[src/rtl/ring_buffer_wr_arbiter_if.sv]
// Producer-side and ring_buffer write-side signals of the write arbiter.
// The master modport is the producers plus ring_buffer; the slave modport is the arbiter.
interface ring_buffer_wr_arbiter_if #(
    parameter int DATA_WIDTH = 32,
    parameter int NUM_REQ    = 4
);
    logic [NUM_REQ-1:0]            req_valid;
    logic [NUM_REQ-1:0]            req_last;
    logic [NUM_REQ*DATA_WIDTH-1:0] req_data;
    logic [NUM_REQ-1:0]            req_ready;
    logic                          full_flag;
    logic                          wen;
    logic [DATA_WIDTH-1:0]         din;

    modport master (
        output req_valid, req_last, req_data, full_flag,
        input  req_ready, wen, din
    );

    modport slave (
        input  req_valid, req_last, req_data, full_flag,
        output req_ready, wen, din
    );
endinterface

[src/rtl/ring_buffer_wr_arbiter.sv]
// Round-robin, burst-locking arbiter sharing the ring_buffer write port among NUM_REQ producers.
// One producer owns the port per burst; a burst ends on last or after MAX_BURST beats.
module ring_buffer_wr_arbiter #(
    parameter int DATA_WIDTH = 32,
    parameter int NUM_REQ    = 4,
    parameter int MAX_BURST  = 16
) (
    input  logic                       clk,
    input  logic                       rst,
    ring_buffer_wr_arbiter_if.slave    bus,
    output logic                       grant_valid,
    output logic [$clog2(NUM_REQ)-1:0] grant_id,
    output logic                       forced_release
);
    localparam int ID_W  = $clog2(NUM_REQ);
    localparam int CNT_W = $clog2(MAX_BURST) + 1;

    typedef enum logic {IDLE = 1'b0, BURST = 1'b1} state_t;

    state_t                state, state_nxt;
    logic [ID_W-1:0]       rr_ptr;
    logic [ID_W-1:0]       pick_id;
    logic [CNT_W-1:0]      beat_cnt;
    logic                  any_valid;
    logic                  sel_valid;
    logic                  sel_last;
    logic [DATA_WIDTH-1:0] sel_data;
    logic                  accept;
    logic                  burst_end;

    // First valid index at or above ptr, wrapping; lowest offset wins.
    function automatic logic [ID_W-1:0] rr_pick(input logic [NUM_REQ-1:0] valid,
                                                 input logic [ID_W-1:0]    ptr);
        int idx;
        rr_pick = ptr;
        for (int k = NUM_REQ - 1; k >= 0; k--) begin
            idx = int'(ptr) + k;
            if (idx >= NUM_REQ) idx = idx - NUM_REQ;
            if (valid[ID_W'(idx)]) rr_pick = ID_W'(idx);
        end
    endfunction

    always_comb begin
        sel_valid = 1'b0;
        sel_last  = 1'b0;
        sel_data  = '0;
        for (int i = 0; i < NUM_REQ; i++) begin
            if (grant_id == ID_W'(i)) begin
                sel_valid = bus.req_valid[i];
                sel_last  = bus.req_last[i];
                sel_data  = bus.req_data[i*DATA_WIDTH +: DATA_WIDTH];
            end
        end
    end

    assign any_valid = |bus.req_valid;
    assign pick_id   = rr_pick(bus.req_valid, rr_ptr);
    assign accept    = (state == BURST) && sel_valid && !bus.full_flag;
    // Simultaneous last and MAX_BURST counts as a normal last end.
    assign burst_end = accept && (sel_last || (beat_cnt == CNT_W'(MAX_BURST - 1)));

    always_ff @(posedge clk or negedge rst) begin
        if (!rst) state <= IDLE;
        else      state <= state_nxt;
    end

    always_comb begin
        state_nxt = state;
        case (state)
            IDLE:    if (any_valid) state_nxt = BURST;
            BURST:   if (burst_end) state_nxt = IDLE;
            default: state_nxt = IDLE;
        endcase
    end

    always_comb begin
        bus.req_ready = '0;
        bus.wen       = 1'b0;
        bus.din       = '0;
        if (state == BURST) begin
            for (int i = 0; i < NUM_REQ; i++) begin
                if (grant_id == ID_W'(i)) bus.req_ready[i] = !bus.full_flag;
            end
        end
        if (accept) begin
            bus.wen = 1'b1;
            bus.din = sel_data;
        end
    end

    assign grant_valid = (state == BURST);

    always_ff @(posedge clk or negedge rst) begin
        if (!rst) begin
            rr_ptr         <= '0;
            grant_id       <= '0;
            beat_cnt       <= '0;
            forced_release <= 1'b0;
        end else begin
            forced_release <= burst_end && !sel_last;
            case (state)
                IDLE: begin
                    beat_cnt <= '0;
                    if (any_valid) grant_id <= pick_id;
                end
                BURST: begin
                    if (burst_end) begin
                        beat_cnt <= '0;
                        rr_ptr   <= (grant_id == ID_W'(NUM_REQ - 1)) ? '0 : grant_id + ID_W'(1);
                    end else if (accept) begin
                        beat_cnt <= beat_cnt + CNT_W'(1);
                    end
                end
                default: beat_cnt <= '0;
            endcase
        end
    end
endmodule

[src/flat_wrapper.sv]
// flat-port wrapper written by rule: the top's interface ports become plain ports
module ring_buffer_wr_arbiter_flat 
#(
    parameter int DATA_WIDTH = 32,
    parameter int NUM_REQ    = 4,
    parameter int MAX_BURST  = 16
)
  (clk, rst, grant_valid, grant_id, forced_release, bus_req_valid, bus_req_last, bus_req_data, bus_full_flag, bus_req_ready, bus_wen, bus_din);
  ring_buffer_wr_arbiter_if #(.DATA_WIDTH(DATA_WIDTH), .NUM_REQ(NUM_REQ)) bus_i ();
  input  logic clk;
  input  logic rst;
  output logic grant_valid;
  output logic [$clog2(NUM_REQ)-1:0] grant_id;
  output logic forced_release;
  input wire logic [$bits(bus_i.req_valid)-1:0] bus_req_valid;
  input wire logic [$bits(bus_i.req_last)-1:0] bus_req_last;
  input wire logic [$bits(bus_i.req_data)-1:0] bus_req_data;
  input wire logic [$bits(bus_i.full_flag)-1:0] bus_full_flag;
  output wire logic [$bits(bus_i.req_ready)-1:0] bus_req_ready;
  output wire logic [$bits(bus_i.wen)-1:0] bus_wen;
  output wire logic [$bits(bus_i.din)-1:0] bus_din;
  assign bus_i.req_valid = bus_req_valid;
  assign bus_i.req_last = bus_req_last;
  assign bus_i.req_data = bus_req_data;
  assign bus_i.full_flag = bus_full_flag;
  assign bus_req_ready = bus_i.req_ready;
  assign bus_wen = bus_i.wen;
  assign bus_din = bus_i.din;
  ring_buffer_wr_arbiter #(.DATA_WIDTH(DATA_WIDTH), .NUM_REQ(NUM_REQ), .MAX_BURST(MAX_BURST)) u_core (.clk(clk), .rst(rst), .bus(bus_i), .grant_valid(grant_valid), .grant_id(grant_id), .forced_release(forced_release));
endmodule
[config.mk]
export PLATFORM = ihp-sg13g2
export DESIGN_NAME = ring_buffer_wr_arbiter_flat
export DESIGN_NICKNAME = d
export VERILOG_FILES = /design/src/rtl/ring_buffer_wr_arbiter_if.sv /design/src/rtl/ring_buffer_wr_arbiter.sv /design/src/flat_wrapper.sv
export SDC_FILE = /design/constraint.sdc
export NUM_CORES = 1
export LEC_CHECK = 0
export BUFFER_PORTS_ARGS = -buffer_cell sg13g2_buf_2
export CORE_AREA = 20 20 103 114
export DETAILED_ROUTE_END_ITERATION = 7
export DIE_AREA = 0 0 123 134
export PLACE_DENSITY = 0.89
export SLEW_MARGIN = 20
export SYNTH_ARGS = -nofsm -noshare
export SYNTH_HDL_FRONTEND = slang
export SYNTH_SLANG_ARGS = --single-unit
[constraint.sdc]
create_clock -name clk -period 1.4 [get_ports clk]
set_clock_uncertainty 0.15 [all_clocks]
set_input_delay 0.14 -clock clk [delete_from_list [all_inputs] [get_ports clk]]
set_output_delay 0.14 -clock clk [all_outputs]
set_load 0.03 [all_outputs]
# [After elaboration in Yosys (flattened, before gate mapping)]
# Index checks and enable logic that the tools add are counted.
[classes] muxes=46 n_reduce_logical=11 n_bitwise=1 order_cmp=8 n_eq_ne=5 div=0 multipliers=0 addsub=9 shift=0
[ops] cell="$mux 32" n=5
[ops] cell="$mux 1" n=23
[ops] cell="$mux 2" n=9
[ops] cell="$lt 2x4->1 const B" n=4
[ops] cell="$mux 5" n=2
[ops] cell="$pmux 5 s2" n=1
[ops] cell="$ge 3x3->1 const B" n=3
[ops] cell="$bmux 1 s2" n=4
[ops] cell="$sub 2x1->2 const B" n=4
[ops] cell="$add 2x2->3 const B" n=2
[ops] cell="$add 5x1->5 const B" n=1
[ops] cell="$eq 5x4->1 const B" n=1
[ops] cell="$eq 2x2->1 const B" n=2
[ops] cell="$logic_and 1x1->1" n=4
[ops] cell="$mux 4" n=1
[ops] cell="$reduce_and 2->1" n=2
[ops] cell="$reduce_or 4->1" n=1
[ops] cell="$add 2x1->3 const B" n=1
[ops] cell="$ge 2x3->1 const B" n=1
[ops] cell="$ne 3x3->1 const B" n=1
[ops] cell="$add 2x1->2 const B" n=1
[ops] cell="$eq 2x1->1 const B" n=1
[ops] cell="$logic_not 1->1" n=2
[ops] cell="$logic_not 2->1" n=1
[ops] cell="3 further kinds" n=3
[totals] latchBits=0 wordCells=85 reg_bits=11 output_inout_bits=41 memories=0 ram_bits=0 rom_bits=0

# [Longest topological paths before layout]
# Gate-level depths: netlist (run 1).
[depth] word_depth=10 ltp_mapped=6

# [Worst setup path before layout (run 1)]
# OpenSTA, ideal clock, no wires.
[synth_path] kind="reg2out" from="register u_core.grant_id[1]" to="output port bus_din[23]" slack_ps=37 required_time_ps=1110 arrival_time_ps=1073 n_path_buf=2 path_stages_with_launch=5 path_cell_list="dfrbpq_1 > buf_4 > buf_4 > mux4_1 > nor2b_1"
[synth_via] elab_chain_cells=8 elab_cells_between_ends=15 classes_between="eq/ne: 3; mux: 9; reduce/logical: 3"
[synth_lines] element="from (decl)" line="ring_buffer_wr_arbiter.sv:12" source="output logic [$clog2(NUM_REQ)-1:0] grant_id,"
[synth_lines] element="from (signal assigned)" line="ring_buffer_wr_arbiter.sv:104" source="if (any_valid) grant_id <= pick_id;"
[synth_lines] element="$logic_not 2->1" line="ring_buffer_wr_arbiter.sv:48" source="if (grant_id == ID_W'(i)) begin"
[synth_lines] element="$mux 1 (4 in a row)" line="ring_buffer_wr_arbiter.sv:48"
[synth_lines] element="$logic_and 1x1->1 (2 in a row)" line="ring_buffer_wr_arbiter.sv:58" source="assign accept = (state == BURST) && sel_valid && !bus.full_flag;"
[synth_lines] element="$mux 32 (*)" line="ring_buffer_wr_arbiter.sv:85" source="if (accept) begin"
[synth_lines] element="to (decl)" line="flat_wrapper.sv:21" source="output wire logic [$bits(bus_i.din)-1:0] bus_din;"
# Every way passes the cells marked *; elsewhere a longest branch is shown, timed or not.

# [Worst setup path in the final report (run 1)]
[layout_path] from="register u_core.grant_id[1]" to="output port bus_din[29]"
# The elaborated chain is that of the path after synthesis.

==> metrics.txt, run 1 <==
diode count=0; cell depth of the worst setup path=6; DRT iter0 DRCs=97; Reg2Reg Setup Slack=100 ps; clock root buffer=buf_4; Metal2 wire length=6.08 mm; Clock Latency Late Sink=170 ps; detail-routed via count per cell=5.56; hold slack=46.6 ps; first-pass GRT wire length=16.0 mm; Worst path most repeated cell=buf_2; IO buf count=179; Via Count=1969; crit path DAT=1070 ps; drt pass-1 iters=4; post-route ant nets=0; Initial Util=0.388; worst-path cell chain=mux4_1, nand2_2, buf_2, buf_1, nor2b_1, buf_2; Clock Path Buffers=2; height of the die=134 um; initial antenna violation count=0; Critical Path End Type=output pin; peak supply drop=14.8 mV; # fillers=391; Setup CP Type=reg -> out; Worst R2R Path Depth=7; final hold violations=0; nets@finish=494; H-tree depth=1; setup_tns=0 ps; fin crit period=1360 ps; synthesized flop and latch total=11; WL per Instance=32.4 um; status=completed; CTS Buf Count=3; beginning of the critical path=u_core.grant_id[1]; fmax=735 MHz; Max-Cap Viols=0; startpoint types=flop; register area share after synthesis=0.185; Crit Path Max Fanout=8; share of cells above drive strength 1=0.579; Slew @ Worst Pin=183 ps; critical-path cell with the highest stage delay=dfrbpq_2; core box area=7490 um^2; GRT Overall Usage=0.0907; detailed placement HPWL=10.3 mm; multi-input logic area=2140 um^2; final worst-path cycle share=0.972; area share of the largest cell type after synthesis=0.445; FF/Latch Area=543 um^2; cell taking the most area after synthesis=mux4_1; Synth-to-Final Area Change=63.0%; Slew Viols, Final=0; drt drc=0; Setup Viol. Count Final=0; P_leak=212 nW; n_taps=0; Highest Signal Layer=Metal4; CTS tree=done; RSZ-0062 raised after global routing=true; max incr delay on CP=210 ps; WL final=11.5 mm; Max-slew headroom=0.927; Cell Rows=24; register clock-pin slew on the reported worst setup and hold paths=40 ps; r2r endpoint=u_core.beat_cnt[2]; max-fanout violation count=0; Clock Sink Count=11; syn avg cell area=18.5 um^2; cells after synthesis=157; synth warn=1; Metal3 wire length=5.13 mm; Critical Path End=bus_din[29]; P per Cell Area=744 nW/um^2; worst min path class=in -> async; largest net degree at the start of global routing=9; vias in the first global route=2067; Required @ worst endpoint=1110 ps; Post-Syn Area=2910 um^2; full die area=16500 um^2; delay-heaviest family, CP=buffers and inverters; Reg2Reg Launch Point=u_core.grant_id[1]; Synth area leaders=mux4_1, dfrbpq_1, nor2b_1; # IOs=180; overflow left after global routing=0; WP buf/inv=3; routed length on Metal4=266 um; Die W=123 um; Cell variety after synth=24; placer congestion estimate=0.644; Post-Syn Nets=296
area by class of cell:
| type | instances | share of cell area |
|---|---|---|
| Timing Repair Buffer | 207 | 0.414 |
| Inverter | 9 | 0.0103 |
| Multi-Input combinational cell | 123 | 0.451 |
| Sequential cell | 11 | 0.114 |
| Clock inverter | 1 | 0.00115 |
| Clock buffer | 3 | 0.00918 |
per-stage QoR:
step / cells / power (mW) / worst slack, ps / utilization / area [um^2]
after floorplan: 157 / 2.67 / 36.9 / - / 2910
after global placement: 347 / 3.25 / 138 / 0.614 / 4600
after detailed placement: 347 / 3.29 / 112 / 0.614 / 4600
after CTS: 353 / 3.52 / 7.11 / 0.630 / 4720
after global routing: 354 / 3.68 / -35.4 / 0.633 / 4740
final: 354 / 3.53 / 38.7 / 0.633 / 4740
worst min-delay path by stage:
| stage | startpoint | to | slack (ps) | cells past startpoint |
|---|---|---|---|---|
| after floorplan | rst | u_core.beat_cnt[0] | 90 | 0 |
| after global placement | u_core.beat_cnt[4] | u_core.beat_cnt[4] | 120 | 1 |
| after detailed placement | u_core.beat_cnt[4] | u_core.beat_cnt[4] | 120 | 1 |
| after CTS | rst | u_core.beat_cnt[3] | 40 | 1 |
| after global routing | rst | u_core.beat_cnt[0] | 40 | 1 |
| final | rst | u_core.beat_cnt[3] | 50 | 1 |
timing repair:
action                     4_1_cts  5_1_grt
hold buffers                     0        0
setup endpoints to repair       27       28
resized for setup               10        5
setup buffers                    2        1
gates cloned                     0        0
metal layers:
layer / GRT usage / vias up
Metal1: - / 1029
Metal2: 0.231 / 892
Metal3: 0.141 / 48
Metal4: 0.00381 / 0
Metal5: 0 / -
flip-flops by register name, indices dropped and copies added (netlist names):
name	flops
u_core.grant_id	2
u_core.grant_valid	1
u_core.forced_release	1
u_core.rr_ptr	2
u_core.beat_cnt	5
where the power goes:
| part | switching (mW) | internal [mW] |
|---|---|---|
| combinational | 1.11 | 1.62 |
| clock | 0.0651 | 0.0808 |
| sequential | 0.0810 | 0.563 |
| total | 1.26 | 2.27 |
cell usage in the layout (no fill, tap or decap):
master	netlist	final
xor2_1	1	1
nor2_1	7	7
mux4_1	34	34
nor2b_2	0	1
nor2_2	3	3
dfrbpq_2	0	2
nand2_2	1	1
nand2_1	4	4
nand2b_1	3	3
dfrbpq_1	11	9
nor4_1	1	1
buf_8	3	5
nand4_1	2	2
buf_2	7	184
buf_4	3	9
o21ai_1	14	14
nor2b_1	38	37
a22oi_1	2	2
inv_1	9	10
and2_1	1	1
nor3_1	2	2
nand3_1	3	3
nand3b_1	1	1
a21oi_1	3	3
mux2_1	3	3
buf_1	1	12
cells in the mapped netlist:
| cell | instances |
|---|---|
| buf_1 | 1 |
| and2_1 | 1 |
| nand2_1 | 4 |
| nor2_1 | 7 |
| dfrbpq_1 | 11 |
| nand3b_1 | 1 |
| nor2_2 | 3 |
| inv_1 | 9 |
| xor2_1 | 1 |
| a22oi_1 | 2 |
| nor3_1 | 2 |
| buf_8 | 3 |
| buf_2 | 7 |
| a21oi_1 | 3 |
| mux2_1 | 3 |
| nand2_2 | 1 |
| nand4_1 | 2 |
| mux4_1 | 34 |
| nor4_1 | 1 |
| nand3_1 | 3 |
| nand2b_1 | 3 |
| buf_4 | 3 |
| o21ai_1 | 14 |
| nor2b_1 | 38 |
worst reg2reg max path: stages (launching register included):
cell	delay, ps
dfrbpq_2	210
mux4_1	210
nand2_2	70
buf_1	90
buf_1	100
nor2_2	110
nand4_1	140
a21oi_1	100
cell families (layout without fill, tap and decap cells):
group / after synthesis / after routing / share of synthesized area
flip-flops: 11 / 11 / 0.185
multiplexers: 37 / 37 / 0.464
AO/OA/AOI/OAI: 19 / 19 / 0.0605
AND/OR/NAND/NOR: 66 / 66 / 0.205
XOR/XNOR: 1 / 1 / 0.00499
buffers and inverters: 23 / 220 / 0.0805
Power figures use the tool's default switching activity.
==> run 2, diff against run 1 <==
- RECOVER_POWER: not set -> 100
==> metrics.txt, run 2 (synthesized netlist as in run 1, its figures left out) <==
Reg with most FFs=u_core.beat_cnt; worst-path cell chain=mux4_1, nand2_2, buf_2, buf_1, nor2b_1, buf_2; Slew Viols, Final=0; fmax=739 MHz; drt drc=0; n_taps=0; Clock Latency Late Sink=170 ps; Largest regs=u_core.beat_cnt: 5 flops, u_core.grant_id: 2 flops, u_core.rr_ptr: 2 flops; Required @ worst endpoint=1110 ps; hold buffer count at CTS=0; IO buf count=179; final worst slack=46.0 ps; Worst path most repeated cell=buf_2; Die W=123 um; Critical Path End Type=output pin; overflow left after global routing=0; detail-routed via count per cell=5.57; Setup Viol. Count Final=0; DRT iter0 DRCs=108; P per Cell Area=742 nW/um^2; nets@finish=494; Crit Path Max Fanout=8; status=completed; Sw Pwr=1.25 mW; Final Util=0.629; final worst-path cycle share=0.967; CTS tree=done; max incr delay on CP=210 ps; crit path DAT=1060 ps; clock root buffer=buf_4; switch share=0.358; Synth-to-Final Area Change=62.0%; H-tree depth=1; P_leak=213 nW; critical-path cell with the highest stage delay=mux4_1; RSZ-0062 raised after global routing=true; detailed placement HPWL=10.3 mm; diode count=0; Max-slew headroom=0.927; Reg power frac=0.184; first-pass GRT wire length=16.0 mm; height of the die=134 um; # IOs=180; Reg2Reg Launch Point=u_core.grant_id[1]; Setup CP Type=reg -> out; clock share of power=0.042; Slew @ Worst Pin=183 ps; Max-Cap Viols=0; worst min path class=in -> reg; final hold violations=0; max-fanout violation count=0; register clock-pin slew on the reported worst setup and hold paths=40 ps; drt pass-1 iters=4; fin crit period=1350 ps; initial antenna violation count=0; Hold Startpoint=bus_req_valid[1]; peak supply drop=14.7 mV; Combinational Power Share=0.774; beginning of the critical path=u_core.grant_id[1]; largest net degree at the start of global routing=9; internal power=2.25 mW; placer congestion estimate=0.644; vias in the first global route=2067; Initial Util=0.388; delay-heaviest family, CP=buffers and inverters; WP buf/inv=3; pre-CTS WS=112 ps; Cell Rows=24; GRT Overall Usage=0.0907; Clock Sink Count=11; commonest non-fill, non-tap cell in the layout=buf_2; Via Count=1971; CTS Buf Count=3; Clock Path Buffers=2; startpoint types=flop; Largest register FFs=5; WL per Instance=32.4 um; share of cells above drive strength 1=0.540; WL final=11.5 mm; Reg2Reg Setup Slack=100 ps; most frequent cells in the layout=buf_2, nor2b_1, mux4_1; full die area=16500 um^2; core box area=7490 um^2; post-route ant nets=0
## run 2: cell count changes in the layout (fill, tap and decap cells not counted)
cell / previous run / this run
buf_2: 184 / 172
nor2_1: 7 / 9
buf_1: 12 / 24
nor2_2: 3 / 1
## run 2: worst min-delay path: stages
cell     delay [ps]
buf_2            80
o21ai_1          80
nand3_1          50
o21ai_1          40
## run 2: routing by layer
metal,routed length (um),vias to the layer above,track usage
Metal5,0,-,0
Metal4,278,0,0.00381
Metal3,5140,50,0.141
Metal2,6050,892,0.231
Metal1,-,1029,-
## run 2: metrics by stage
stage	setup TNS, ps	cells	power (mW)	hold slack (ps)	cell area, um^2
2_1_floorplan	0	157	2.67	87.0	2910
3_3_place_gp	0	347	3.25	117	4600
3_5_place_dp	0	347	3.29	123	4600
4_1_cts	0	353	3.52	42.1	4720
5_1_grt	-258	354	3.66	116	4710
6_report	0	354	3.50	108	4710
## run 2: final timing paths
kind,end,cells after the start
min reg2reg,u_core.beat_cnt[4],1
max,bus_din[29],6
max reg2reg,u_core.rr_ptr[1],6
min in group asynchronous,u_core.beat_cnt[3],1
max in group asynchronous,u_core.rr_ptr[1],2
min,u_core.grant_id[1],4
## run 2: power groups by stage
stage | logic, mW | clock network (mW) | registers, mW
6_report | 2.71 | 0.146 | 0.643
4_1_cts | 2.72 | 0.151 | 0.647
5_1_grt | 2.84 | 0.160 | 0.655
3_5_place_dp | 2.65 | 0 | 0.639
2_1_floorplan | 2.02 | 0 | 0.656
3_3_place_gp | 2.61 | 0 | 0.637
## run 2: what timing repair did
action	CTS	global route
setup buffers	2	1
endpoints found under the setup margin	27	28
hold endpoints to repair	0	0
gates cloned	0	0
resized for setup	10	5
## run 2: final cells by class
type / count / area [um^2]
clock buffer: 3 / 43.5
multi-input combinational: 123 / 2130
timing repair buffer: 207 / 1940
clock inverter: 1 / 5.44
inverter: 9 / 49.0
fill: 396 / 2780
sequential: 11 / 543
==> run 3, diff against run 2 <==
- CORE_AREA: 20 20 103 114 -> 20 20 107 110
- DIE_AREA: 0 0 123 134 -> 0 0 127 130
==> metrics.txt, run 3 (synthesized netlist as in run 1, its figures left out) <==
status=completed; Placed Instance Area=4660 um^2; final hold violations=0; multi-input logic area=2140 um^2; hold buffer count at CTS=0; n_taps=0; global routing usage on Metal2=0.232; crit path DAT=1050 ps; Max-slew headroom=0.910; WL final=11.6 mm; Metal4 Resource Use GR=0.00250; Crit Path Max Fanout=8; Die W=127 um; GRT Metal3 Usage=0.143; overflow left after global routing=0; P per Cell Area=752 nW/um^2; WL per Instance=32.6 um; Clock Sink Count=11; Slew @ Worst Pin=225 ps; H-tree depth=1; final worst-path cycle share=0.960; critical-path cell with the highest stage delay=mux4_1; most frequent cells in the layout=buf_2, mux4_1, nor2b_1; max-fanout violation count=0; Slew Viols, Final=0; worst-path cell chain=buf_8, buf_2, mux4_1, nor2b_1, buf_2; Via Count=1956; detail-routed via count per cell=5.53; Setup Viol. Count Final=0; first-pass GRT wire length=16.4 mm; final non-filler cell area=4770 um^2; FF/Latch Area=543 um^2; drt pass-1 iters=4; CTS Buf Count=3; height of the die=130 um; core box area=7510 um^2; fmax=744 MHz; setup_tns=0 ps; Initial Util=0.387; GRT Overall Usage=0.0920; Cell Rows=23; max incr delay on CP=240 ps; placed cells=347; largest net degree at the start of global routing=9; Largest regs=u_core.beat_cnt: 5 flops, u_core.grant_id: 2 flops, u_core.rr_ptr: 2 flops; nets@finish=494; post-route ant nets=0; diode count=0; Clock Latency Late Sink=170 ps; Clock Path Buffers=2; Worst path most repeated cell=buf_2; fin crit period=1340 ps; startpoint types=flop; Largest register FFs=5; vias in the first global route=2072; full die area=16500 um^2; register clock-pin slew on the reported worst setup and hold paths=50 ps; # IOs=180; most used routing layer=Metal2; DRT iter0 DRCs=88; # fillers=415; Critical Path End Type=output pin; placer congestion estimate=0.657; drt drc=0; Setup CP Type=reg -> out; initial antenna violation count=0; peak supply drop=5.14 mV; P_leak=207 nW; commonest non-fill, non-tap cell in the layout=buf_2; worst min path class=in -> async; Synth-to-Final Area Change=63.9%; Reg with most FFs=u_core.beat_cnt; Max-Cap Viols=0; Required @ worst endpoint=1110 ps; detailed placement HPWL=10.4 mm; clock root buffer=buf_4; non-filler cells, final=354; RSZ-0062 raised after global routing=false; IO buf count=179; CTS tree=done; share of cells above drive strength 1=0.554
run 3: per-stage QoR:
stage / setup WS (ps) / utilization / total power, mW / hold WS [ps]
after floorplan: 36.9 / - / 2.67 / 87.0
after global placement: 131 / 0.620 / 3.31 / 116
after detailed placement: 98.2 / 0.620 / 3.36 / 120
after CTS: 15.8 / 0.632 / 3.57 / 13.5
after global routing: 2.84 / 0.635 / 3.74 / 65.7
final: 56.3 / 0.635 / 3.58 / 62.6
run 3: worst paths after layout:
kind / depth (start not counted) / slack (ps) / end / start
setup reg to reg: 5 / 90 / u_core.rr_ptr[1] / u_core.grant_id[0]
hold reg to reg: 1 / 130 / u_core.beat_cnt[4] / u_core.beat_cnt[4]
min in group clk: 4 / 120 / u_core.grant_id[1] / bus_req_valid[1]
max in group asynchronous: 2 / 740 / u_core.beat_cnt[3] / rst
hold / removal: 1 / 60 / u_core.forced_release / rst
setup / recovery: 5 / 60 / bus_din[11] / u_core.grant_id[0]
run 3: layout make-up:
cell class / count / area share
Clock buffer: 3 / 0.00914
Clock inverter: 1 / 0.00114
Inverter: 9 / 0.0103
Multi-Input combinational cell: 123 / 0.449
Sequential cell: 11 / 0.114
Timing Repair Buffer: 207 / 0.417
run 3: power breakdown:
group | internal [mW] | switching, mW | total [mW]
combinational | 1.67 | 1.12 | 2.79
clock | 0.0810 | 0.0719 | 0.153
sequential | 0.562 | 0.0786 | 0.641
run 3: worst max-delay path: cells and delay by family (launching register included):
family | cells | cell delay [ps]
flops | 1 | 220
mux | 1 | 240
simple gates | 1 | 80
buf+inv | 3 | 330
run 3: timing repair:
action	CTS	global route
pin swaps	1	0
endpoints found under the setup margin	31	28
hold endpoints to repair	0	0
setup buffers	1	2
gates resized for setup	8	10
run 3: layer usage:
metal / up-vias / part of all wire / wire length [um]
Metal5: - / 0 / 0
Metal4: 0 / 0.026 / 299
Metal3: 61 / 0.45 / 5180
Metal2: 865 / 0.53 / 6080
Metal1: 1030 / - / -
